==> src/rtl/addr_route_pkg.sv <==
// addr_route_pkg: shared defaults and helpers for addr_route_buffer
package addr_route_pkg;
  localparam int DEF_DATA_W = 8;
  localparam int DEF_ADDR_W = 8;
  localparam int DEF_NUM_PORTS = 4;
  localparam int DEF_DEPTH = 4;
  localparam int DROP_CNT_W = 16;
  function automatic int sel_w(input int n);
    return $clog2(n);
  endfunction
endpackage

==> src/rtl/route_fifo.sv <==
// route_fifo: show-ahead FIFO, head forced to 0 while empty
module route_fifo #(
  parameter int W = 16,
  parameter int DEPTH = 4
) (
  input  logic                       clk,
  input  logic                       rst_b,
  input  logic                       push,
  input  logic                       pop,
  input  logic [W-1:0]               din,
  output logic [W-1:0]               dout,
  output logic                       full,
  output logic                       empty,
  output logic [$clog2(DEPTH):0]     level
);
  localparam int PW = $clog2(DEPTH);
  localparam int LVL_W = PW + 1;
  logic [W-1:0] mem [DEPTH];
  logic [PW-1:0] wr, rd;
  logic pop_ok;
  assign empty = level == '0;
  assign full = level == LVL_W'(DEPTH);
  assign pop_ok = pop && !empty;
  assign dout = empty ? '0 : mem[rd];
  // storage is deliberately left out of reset
  always_ff @(posedge clk)
    if (push) mem[wr] <= din;
  always_ff @(posedge clk or negedge rst_b)
    if (!rst_b) begin
      wr <= '0;
      rd <= '0;
      level <= '0;
    end else begin
      if (push) wr <= wr + 1'b1;
      if (pop_ok) rd <= rd + 1'b1;
      level <= level + LVL_W'(push) - LVL_W'(pop_ok);
    end
endmodule

==> src/rtl/addr_route_buffer.sv <==
// addr_route_buffer: decodes low address bits into per-port FIFOs, drops off-base words.
// Optional ROUTE_DROP_CNT_EN adds a saturating drop_cnt output.
module addr_route_buffer
  import addr_route_pkg::*;
#(
  parameter int DATA_W = DEF_DATA_W,
  parameter int ADDR_W = DEF_ADDR_W,
  parameter int NUM_PORTS = DEF_NUM_PORTS,
  parameter int DEPTH = DEF_DEPTH,
  parameter logic [ADDR_W-1:0] BASE_ADDR = '0
) (
  input  logic                                    clk,
  input  logic                                    rst_b,
  input  logic [ADDR_W-1:0]                       addr_in,
  input  logic [DATA_W-1:0]                       data_in,
  input  logic                                    valid_in,
  output logic                                    rcv_rdy,
  output logic [NUM_PORTS*ADDR_W-1:0]             addr_out,
  output logic [NUM_PORTS*DATA_W-1:0]             data_out,
  output logic [NUM_PORTS-1:0]                    valid_out,
  input  logic [NUM_PORTS-1:0]                    data_rd,
  output logic [NUM_PORTS*($clog2(DEPTH)+1)-1:0]  fill_level
`ifdef ROUTE_DROP_CNT_EN
  , output logic [DROP_CNT_W-1:0]                 drop_cnt
`endif
);
  localparam int SEL_W = sel_w(NUM_PORTS);
  localparam int LVL_W = $clog2(DEPTH) + 1;
  typedef struct packed {
    logic [ADDR_W-1:0] addr;
    logic [DATA_W-1:0] data;
  } entry_t;
  logic [SEL_W-1:0] dest;
  logic match, acc;
  logic [NUM_PORTS-1:0] full, empty, push;
  entry_t din;
  assign dest = addr_in[SEL_W-1:0];
  assign match = addr_in[ADDR_W-1:SEL_W] == BASE_ADDR[ADDR_W-1:SEL_W];
  assign rcv_rdy = rst_b && (!match || !full[dest]);
  assign acc = valid_in && rcv_rdy;
  assign din = '{addr: addr_in, data: data_in};
  for (genvar p = 0; p < NUM_PORTS; p++) begin : g_port
    entry_t dout;
    assign push[p] = acc && match && dest == SEL_W'(p);
    route_fifo #(.W($bits(entry_t)), .DEPTH(DEPTH)) u_fifo (
      .clk(clk),
      .rst_b(rst_b),
      .push(push[p]),
      .pop(data_rd[p]),
      .din(din),
      .dout(dout),
      .full(full[p]),
      .empty(empty[p]),
      .level(fill_level[p*LVL_W +: LVL_W])
    );
    assign addr_out[p*ADDR_W +: ADDR_W] = dout.addr;
    assign data_out[p*DATA_W +: DATA_W] = dout.data;
    assign valid_out[p] = !empty[p];
  end
`ifdef ROUTE_DROP_CNT_EN
  always_ff @(posedge clk or negedge rst_b)
    if (!rst_b) drop_cnt <= '0;
    else if (acc && !match && drop_cnt != '1) drop_cnt <= drop_cnt + 1'b1;
`endif
endmodule

==> config.mk <==
export PLATFORM = asap7
export DESIGN_NAME = addr_route_buffer
export DESIGN_NICKNAME = d
export VERILOG_FILES = /design/src/rtl/addr_route_pkg.sv /design/src/rtl/route_fifo.sv /design/src/rtl/addr_route_buffer.sv
export SDC_FILE = /design/constraint.sdc
export NUM_CORES = 1
export LEC_CHECK = 0
export ABC_AREA = 1
export BUFFER_PORTS_ARGS = -buffer_cell BUFx4_ASAP7_75t_R
export CAP_MARGIN = 0
export CORE_MARGIN = 1
export CORE_UTILIZATION = 55
export CORNER = TC
export DETAILED_ROUTE_END_ITERATION = 10
export PLACE_DENSITY = 0.78
export RECOVER_POWER = 100
export SETUP_SLACK_MARGIN = 10.0
export SLEW_MARGIN = 0
export SYNTH_ARGS = -nofsm -noshare
export SYNTH_HDL_FRONTEND = slang
export SYNTH_SLANG_ARGS = --single-unit
==> constraint.sdc <==
# times in ps, capacitances in fF
create_clock -name clk -period 370 [get_ports clk]
set_clock_uncertainty 10 [all_clocks]
set_input_delay 37 -clock clk [delete_from_list [all_inputs] [get_ports clk]]
set_output_delay 37 -clock clk [all_outputs]
set_load 2 [all_outputs]
==> results_dict.tcl, run 1 <==
set metrics [dict create \
    diodes 0 \
    placedInstanceArea_sq_um 206 \
    route.detailed.drc 0 \
    synth.distinct_cells 26 \
    timing_hold_violations_final 0 \
    register_area_sq_um 85.3 \
    syn_area_sq_um 193 \
    cts_max_path_buffers 3 \
    drive_gt1_share_pct 21.5 \
    max_freq_mhz 2790 \
    p_leak_nw 193 \
    die_y_um 20.8 \
    clk_latency_ps 93 \
    outcome "completed" \
    cts_buffers 36 \
    crit_path_end_kind "primary output" \
    grt_setup_unrepaired "true" \
    tightest_slew_ps 179 \
    cp.arrival_ps 311 \
    routedLengthm2_um 1530 \
    layout.cells.non_filler 1713 \
    num_rows 69 \
    crit_top_cell "AO21x1" \
    slowest_delay_ps 75 \
    final_cell_area_sq_um 220 \
    hold_class "in2reg" \
    via_per_inst 7.41 \
    nFillCells 1750 \
    slowest_stage "DFFASRHQNx1" \
    relSlewSlack_pct 44.1 \
    io_buffers 103 \
    start_kind "register" \
    synth-seq-cells 284 \
    start_util_pct 55.6 \
    cts_tree "done" \
    synth_cells 1396 \
    drv_cap 0 \
    layout_common_cells "AO21x1, DFFHQNx1, NAND2x1" \
    wl_m3_um 1770 \
    fin_setup_tns_ps 0 \
    wl_per_cell_um 2.21 \
    crit_chain "INVx3 -> BUFx3 -> AO21x1 -> AO21x1 -> AOI21x1 -> BUFx4" \
    ys_seq_area_share_pct 44.1 \
    period_needed_ps 358 \
    first_pass_iters 4 \
    gr-total-overflow 0 \
    grt_start_max_net_pins 45 \
    grt_use_total_pct 10.4 \
    gp_congestion 0.561 \
    highest-signal-layer "M5" \
    ant_nets 0 \
    routed_wirelength_um 3790 \
    cts_sinks 284 \
    nets 1579 \
    cts_max_level 2 \
    vdd_drop_max_mv 4.57 \
    p_total_mw 3.46 \
    finalCritPeriodShare_pct 96.8 \
    layout_commonest_cell "AO21x1" \
    syn_to_final_growth_pct 13.8 \
    io_pins 104 \
    first_global_vias 11700 \
    critPathKind "reg2out" \
    path_clk_slew_ps 15 \
    drv_slew 0 \
    syn_area_per_cell_sq_um 0.139 \
    crit_fanout 8 \
    yosysWarnings 1 \
    multi_input_area_sq_um 96.9 \
    powerDensity_nw_per_um2 15700 \
    m4_length_um 399 \
    dieArea_sq_um 431 \
    place_hpwl_um 2460 \
    grt_pass1_wl_um 5960 \
    setup_violations 0 \
    hold_ws_ps 8.80 \
    core_sq_um 348 \
    placed_cells 1602 \
    cp.required_ps 323 \
    drt-initial-drc-count 273 \
    dr_total_vias 12700 \
    die_w_um 20.8 \
    cts-root-buf "BUFx4" \
]
synth_stat cells (all sizes together):
cell / n / area [sq um]
AO21: 360 / 31.5
FA: 4 / 0.816
AOI21: 74 / 8.63
DFFHQN: 256 / 74.6
OA21: 4 / 0.408
DFFASRHQN: 28 / 10.6
INV: 56 / 2.49
BUF: 116 / 9.08
OAI22: 1 / 0.146
NOR3: 6 / 0.962
AND3: 19 / 1.66
NOR2: 147 / 13.4
XOR2: 24 / 3.85
NAND2: 143 / 12.7
AND2: 9 / 0.787
NAND3: 99 / 16.0
OAI21: 49 / 5.72
TIEHI: 1 / 0.0437
timing repair:
action                     4_1_cts  5_1_grt
cloned                           0        5
setup endpoints to repair      103      173
gates resized for setup         35       36
hold endpoints to repair       157        3
hold buffers                    19        3
setup buffers                   11       12
pin swaps                        1       10
path summary, 6_finish.rpt:
kind	startpoint	end	slack, ps	depth (start not counted)
min reg2reg	g_port[2].u_fifo.mem[3][9]$_DFFE_PP_	g_port[2].u_fifo.mem[3][9]$_DFFE_PP_	40	1
min	data_in[0]	g_port[0].u_fifo.mem[1][0]$_DFFE_PP_	9	4
min in group asynchronous	rst_b	g_port[2].u_fifo.rd[1]$_DFFE_PN0P_	13	5
max reg2reg	g_port[1].u_fifo.level[1]$_DFF_PN0_	g_port[3].u_fifo.mem[1][12]$_DFFE_PP_	12	10
max in group asynchronous	rst_b	g_port[0].u_fifo.wr[1]$_DFFE_PN0P_	245	6
max	g_port[3].u_fifo.rd[1]$_DFFE_PN0P_	data_out[31]	12	6
critical path: cells and delay by family, from the launching register on:
| kind | cells | cell delay (ps) |
|---|---|---|
| AOI/OAI and AO/OA | 3 | 64 |
| buffers and inverters | 3 | 77 |
| DFF | 1 | 75 |
state kept, by name (all words and copies together), names as in the netlist:
| signal | flops |
|---|---|
| g_port.u_fifo.mem | 256 |
| g_port.u_fifo.level | 12 |
| g_port.u_fifo.wr | 8 |
| g_port.u_fifo.rd | 8 |
layout make-up:
type,count,area share (%)
multi-input combinational,939,44.0
sequential,284,38.7
timing repair buffer,207,9.64
clock buffer,60,4.00
tap,138,1.83
inverter,56,1.21
tie,28,0.556
clock inverter,1,0.0464
layer usage:
layer / GRT usage, % / vias up
M3: 19.7 / 717
M1: - / 4923
M5: 2.02 / 0
M4: 2.33 / 108
M6: 0 / 0
M7: 0 / -
M2: 26.7 / 6953
power by group:
group / internal [mW] / total [mW] / switching [mW]
logic: 0.863 / 1.68 / 0.820
registers: 0.977 / 1.01 / 0.0364
clock network: 0.441 / 0.761 / 0.319
total: 2.28 / 3.46 / 1.18
kinds of logic (layout without fill, tap and decap cells):
kind of cell	count (synthesis)	in the layout	synth area share, %
xor+xnor	24	24	1.99
fa+ha+maj	4	4	0.422
flops	284	284	44.1
other cells	1	28	0.0226
simple gates	423	423	23.5
buf+inv	172	324	5.98
compound gates	488	488	24.0
metrics by stage:
stage | setup WS (ps) | utilization, %
finish | 11.7 | 63.3
global route | 1.34 | 63.3
CTS | 10.2 | 62.6
detailed placement | 3.96 | 59.2
global placement | 7.79 | 59.2
floorplan | 0.548 | -
(Power assumes the default switching activity.)
==> inputs of run 2 (changes only) <==
--- a/config.mk
+++ b/config.mk
@@ -9,10 +9,10 @@
 export BUFFER_PORTS_ARGS = -buffer_cell BUFx4_ASAP7_75t_R
 export CAP_MARGIN = 0
 export CORE_MARGIN = 1
-export CORE_UTILIZATION = 55
+export CORE_UTILIZATION = 23
 export CORNER = TC
 export DETAILED_ROUTE_END_ITERATION = 10
-export PLACE_DENSITY = 0.78
+export PLACE_DENSITY = 0.41
 export RECOVER_POWER = 100
 export SETUP_SLACK_MARGIN = 10.0
 export SLEW_MARGIN = 0
==> run 2 against run 1 <==
Against the previous run: critical path depth increased by 5; die area grew 120%; power is 2.7% higher; critical endpoint is now g_port[3].u_fifo.level[2]$_DFF_PN0_.
==> results_dict.tcl, run 2 (synthesis gave the netlist of run 1 again) <==
set metrics [dict create \
    outcome "completed" \
    io_pins 104 \
    p_switching_mw 1.25 \
    io_buffers 103 \
    drv_cap 0 \
    power_frac_comb_pct 49.7 \
    cp.arrival_ps 414 \
    diodes 0 \
    wl_m3_um 2210 \
    hold_ws_ps 6.34 \
    dr_total_vias 12500 \
    start_kind "register" \
    routedLengthm2_um 2200 \
    p_seq_share_pct 28.4 \
    routed_wirelength_um 4760 \
    rr_worst_depth 11 \
    num_rows 107 \
    grt_pass1_wl_um 6940 \
    via_per_inst 6.81 \
    drt-initial-drc-count 156 \
    start_util_pct 23.1 \
    crit_fanout 4 \
    drive_gt1_share_pct 20.9 \
    cts_tree "done" \
    core_sq_um 836 \
    relSlewSlack_pct 43.5 \
    switching_share_pct 35.2 \
    p_leak_nw 200 \
    nets 1586 \
    die_y_um 31.0 \
    place_hpwl_um 3110 \
    fin_setup_tns_ps 0 \
    cts-root-buf "BUFx8" \
    critPathKind "reg2reg" \
    cts_buffers 18 \
    tightest_slew_ps 181 \
    multi_input_area_sq_um 96.8 \
    path_clk_slew_ps 17 \
    cp.required_ps 429 \
    largest_reg_flops 256 \
    finalCritPeriodShare_pct 96.0 \
    crit_path_end_kind "register" \
    layout.cells.non_filler 1838 \
    nFillCells 3737 \
    m4_length_um 230 \
    hold_class "in2async" \
    highest-signal-layer "M5" \
    wl_per_cell_um 2.59 \
    first_pass_iters 4 \
    grt_setup_unrepaired "true" \
    powerDensity_nw_per_um2 15700 \
    gp_congestion 0.535 \
    period_needed_ps 355 \
    grt_start_max_net_pins 39 \
    largest_registers "g_port.u_fifo.mem (256), g_port.u_fifo.level (12)" \
    r2r_start "g_port[3].u_fifo.level[1]$_DFF_PN0_" \
    register_area_sq_um 85.3 \
    grt_use_total_pct 5.75 \
    first_global_vias 11400 \
    vdd_drop_max_mv 4.06 \
    max_freq_mhz 2820 \
    drv_slew 0 \
    cts_sinks 284 \
    layout_common_cells "AO21x1, DFFHQNx1, NAND2x1" \
    clk_latency_ps 89 \
    regMostFlops "g_port.u_fifo.mem" \
    timing_hold_violations_final 0 \
    cts_max_path_buffers 3 \
    layout_commonest_cell "AO21x1" \
    r2r_end "g_port[3].u_fifo.level[2]$_DFF_PN0_" \
    clockPowerShare_pct 22.0 \
    syn_to_final_growth_pct 16.8 \
    route.detailed.drc 0 \
    dieArea_sq_um 961 \
    cts_max_level 1 \
    r2r_slack_ps 15 \
    placed_cells 1755 \
    p_int_mw 2.30 \
    setup_violations 0 \
    ant_nets 0 \
    gr-total-overflow 0 \
    die_w_um 31.0 \
]
run 2: per-stage QoR:
stage	total power [mW]	util [%]	instance area, sq um	setup WS, ps
after global routing	3.69	27.0	226	0.690
final	3.55	27.0	226	15.0
after floorplan	2.16	-	195	0.548
after global placement	2.71	25.3	212	17.7
after detailed placement	2.71	25.3	212	15.2
after CTS	3.53	26.6	222	10.1
run 2: power by group through the flow:
stage	clock network, mW	registers [mW]	logic, mW
finish	0.780	1.01	1.76
global route	0.822	1.01	1.86
CTS	0.799	1.01	1.72
detailed placement	0	1.04	1.68
global placement	0	1.04	1.68
floorplan	0	1.05	1.10
run 2: final cells by class:
type / count / area share [%]
Sequential cell: 284 / 37.7
Multi-Input combinational cell: 939 / 42.8
Clock inverter: 3 / 0.232
Tap cell: 268 / 3.46
Timing Repair Buffer: 231 / 10.7
Clock buffer: 28 / 3.35
Inverter: 56 / 1.15
Tie cell: 28 / 0.542
Timing Repair inverter: 1 / 0.0258
run 2: what timing repair did:
item                       4_1_cts  5_1_grt
hold endpoints to repair        85        0
pin swaps                        0       21
hold buffers                    17        0
setup endpoints to repair       64      112
gates resized for setup         38       69
cloned                           3        3
setup buffers                    3       26
run 2: critical path, stage by stage (launching register included):
cell and delay, ps:
DFFASRHQNx1 69, NAND2x2 23, BUFx6f 21, NOR2x2 10
INVx1 16, AND2x2 34, INVx1 20, AOI21x1 21
OA21x2 27, FAx1 18, XOR2x2 32, XOR2x2 32
run 2: worst max-delay path by stage:
| stage | startpoint | end | slack [ps] |
|---|---|---|---|
| after floorplan | g_port[3].u_fifo.level[1]$_DFF_PN0_ | g_port[3].u_fifo.level[2]$_DFF_PN0_ | 0.5 |
| after global placement | addr_in[2] | g_port[3].u_fifo.level[2]$_DFF_PN0_ | 18 |
| after detailed placement | addr_in[2] | g_port[3].u_fifo.level[2]$_DFF_PN0_ | 15 |
| after CTS | g_port[1].u_fifo.rd[1]$_DFFE_PN0P_ | addr_out[8] | 10 |
| after global routing | g_port[1].u_fifo.level[2]$_DFF_PN0_ | g_port[3].u_fifo.level[2]$_DFF_PN0_ | 0.7 |
| final | g_port[3].u_fifo.level[1]$_DFF_PN0_ | g_port[3].u_fifo.level[2]$_DFF_PN0_ | 15 |
run 2: layer usage:
layer	up-vias	GRT usage, %
M1	4925	-
M2	7099	14.6
M3	391	11.2
M4	99	1.01
M5	0	1.10
M6	0	0
M7	-	0
==> inputs of run 3 (changes only) <==
--- a/config.mk
+++ b/config.mk
@@ -12,7 +12,7 @@
 export CORE_UTILIZATION = 23
 export CORNER = TC
 export DETAILED_ROUTE_END_ITERATION = 10
-export PLACE_DENSITY = 0.41
+export PLACE_DENSITY = 0.4
 export RECOVER_POWER = 100
 export SETUP_SLACK_MARGIN = 10.0
 export SLEW_MARGIN = 0
==> constraint.sdc (replaced) <==
# times in ps, capacitances in fF
create_clock -name clk -period 345 [get_ports clk]
set_clock_uncertainty 10 [all_clocks]
set_input_delay 34.5 -clock clk [delete_from_list [all_inputs] [get_ports clk]]
set_output_delay 34.5 -clock clk [all_outputs]
set_load 2 [all_outputs]
==> run 3 against run 2 <==
Against the previous run: wire length rose by 8.9%; combinational power rose by 21%; largest cell class unchanged; setup slack got worse by 23 ps; sequential share of layout area fell by 3.7 points; flip-flop and latch count did not move; hold slack improved by 1.2 ps; the run now ends with negative setup slack unresolved; sequential power rose by 7%; clock power fell by 4.1%; non-clock buffer count rose by 117; global-route usage rose by 0.23 points; register-to-register slack got worse by 23 ps.
==> results_dict.tcl, run 3 (synthesis gave the netlist of run 1 again) <==
set metrics [dict create \
    powerDensity_nw_per_um2 15800 \
    start_kind "register" \
    m4_length_um 221 \
    p_int_mw 2.55 \
    die_w_um 31.0 \
    syn_to_final_growth_pct 29.5 \
    drt-initial-drc-count 182 \
    fin_setup_tns_ps -69.1 \
    slowest_stage "DFFASRHQNx1" \
    switching_share_pct 35.7 \
    cts_buffers 18 \
    path_clk_slew_ps 17 \
    hold_ws_ps 7.58 \
    multi_input_area_sq_um 102 \
    nets 1702 \
    drv_cap 0 \
    period_needed_ps 353 \
    relSlewSlack_pct 62.0 \
    hold_class "in2reg" \
    largest_registers "g_port.u_fifo.mem (256), g_port.u_fifo.level (12)" \
    critPathKind "reg2reg" \
    placedInstanceArea_sq_um 214 \
    diodes 0 \
    via_per_inst 6.75 \
    p_leak_nw 256 \
    route.detailed.drc 0 \
    cp.required_ps 405 \
    failed_checks "negative setup slack" \
    nFillCells 3725 \
    die_y_um 31.0 \
    routedLengthm2_um 2340 \
    grt_setup_unrepaired "true" \
    cts_tree "done" \
    grt_start_max_net_pins 40 \
    crit_fanout 5 \
    layout_commonest_cell "AO21x1" \
    cp.arrival_ps 413 \
    grt_pass1_wl_um 7160 \
    grt_use_total_pct 5.98 \
    cts_max_path_buffers 3 \
    dieArea_sq_um 961 \
    cts-root-buf "BUFx8" \
    gr-total-overflow 0 \
    p_seq_share_pct 27.3 \
    timing_hold_violations_final 0 \
    pre_cts_slack_ps -16.8 \
    num_rows 107 \
    finalCritPeriodShare_pct 102 \
    place_hpwl_um 3170 \
    clk_latency_ps 90 \
    setup_violations 38 \
    crit_chain "BUFx3 -> NOR2x1 -> NAND2x1 -> NAND2x1 -> OAI21x1 -> NAND3x2 -> BUFx6f -> NOR3x2 -> OA21x2 -> FAx1 -> XOR2x2 -> XOR2x2" \
    gp_congestion 0.526 \
    wl_per_cell_um 2.65 \
    max_freq_mhz 2830 \
    p_switching_mw 1.42 \
    slowest_delay_ps 67 \
    wl_m3_um 2530 \
    ant_nets 0 \
    worst_slack_ps -7.90 \
    placed_cells 1778 \
    first_pass_iters 4 \
    crit_path_end_kind "register" \
    layout_common_cells "AO21x1, DFFHQNx1, NAND2x1" \
    final_cell_area_sq_um 251 \
    outcome "complete, but fails checks" \
    io_pins 104 \
    cts_sinks 284 \
    io_buffers 103 \
    cts_max_level 1 \
    register_area_sq_um 85.3 \
    regMostFlops "g_port.u_fifo.mem" \
    core_sq_um 836 \
    routed_wirelength_um 5180 \
    start_util_pct 23.1 \
    drv_slew 0 \
    first_global_vias 11800 \
    dr_total_vias 13200 \
    clockPowerShare_pct 18.9 \
    largest_reg_flops 256 \
    layout.cells.non_filler 1955 \
    power_frac_comb_pct 53.8 \
    vdd_drop_max_mv 4.27 \
    tightest_slew_ps 122 \
    drive_gt1_share_pct 30.3 \
]
## run 3: changes by cell type in the layout (fill, tap and decap cells not counted), sizes merged
cell / delta
CKINVDC: -1
BUF: +118
## run 3: metal layers
| layer | up-vias | track usage, % | part of all wire, % |
|---|---|---|---|
| M1 | 5152 | - | - |
| M2 | 7549 | 14.9 | 45 |
| M3 | 416 | 12.1 | 49 |
| M4 | 76 | 1.13 | 4.3 |
| M5 | 0 | 0.834 | 1.7 |
| M6 | 0 | 0 | 0 |
| M7 | - | 0 | 0 |
## run 3: final timing paths
path                                                   endpoint  depth (start not counted)                                 start  slack (ps)
max                         g_port[3].u_fifo.level[2]$_DFF_PN0_                         12   g_port[1].u_fifo.level[2]$_DFF_PN0_          -8
min                          g_port[1].u_fifo.rd[0]$_DFFE_PN0P_                          4                            data_rd[1]           8
max reg2reg                 g_port[3].u_fifo.level[2]$_DFF_PN0_                         12   g_port[1].u_fifo.level[2]$_DFF_PN0_          -8
min reg2reg                g_port[3].u_fifo.mem[3][9]$_DFFE_PP_                          1  g_port[3].u_fifo.mem[3][9]$_DFFE_PP_          40
max in group asynchronous   g_port[2].u_fifo.level[2]$_DFF_PN0_                          6                                 rst_b         239
min in group asynchronous   g_port[1].u_fifo.level[2]$_DFF_PN0_                          5                                 rst_b           8
## run 3: layout make-up
type / count / share of cell area, %
Clock buffer: 29 / 2.64
Clock inverter: 3 / 0.0873
Inverter: 56 / 1.11
Multi-Input combinational cell: 939 / 40.6
Sequential cell: 284 / 34.0
Tap cell: 268 / 3.12
Tie cell: 28 / 0.489
Timing Repair Buffer: 348 / 17.9
## run 3: critical path, delay by kind of cell, from the launching register on
kind | cells | cell delay, ps
simple gates | 5 | 72
flops | 1 | 67
xor+xnor | 2 | 64
buf+inv | 2 | 52
compound gates | 2 | 44
fa+ha+maj | 1 | 23
## run 3: power groups by stage
stage	Clock, mW	Combinational [mW]	Sequential, mW
3_3_place_gp	0	1.83	1.11
5_1_grt	0.791	2.24	1.08
6_report	0.748	2.13	1.08
2_1_floorplan	0	1.18	1.13
3_5_place_dp	0	1.83	1.11
4_1_cts	0.763	2.05	1.08
## run 3: stage by stage
step,utilization [%],power [mW]
floorplan,-,2.31
global placement,25.6,2.94
detailed placement,25.6,2.94
finish,30.0,3.97
CTS,27.9,3.90
global route,30.0,4.12
## run 3: timing repair
action                                  4_1_cts  5_1_grt
pin swaps                                    71       88
setup buffers                                37       49
endpoints found under the setup margin      267      291
endpoints found under the hold margin       105        0
hold buffers                                 18        0
gates cloned                                 16       28
resized for setup                           187      196
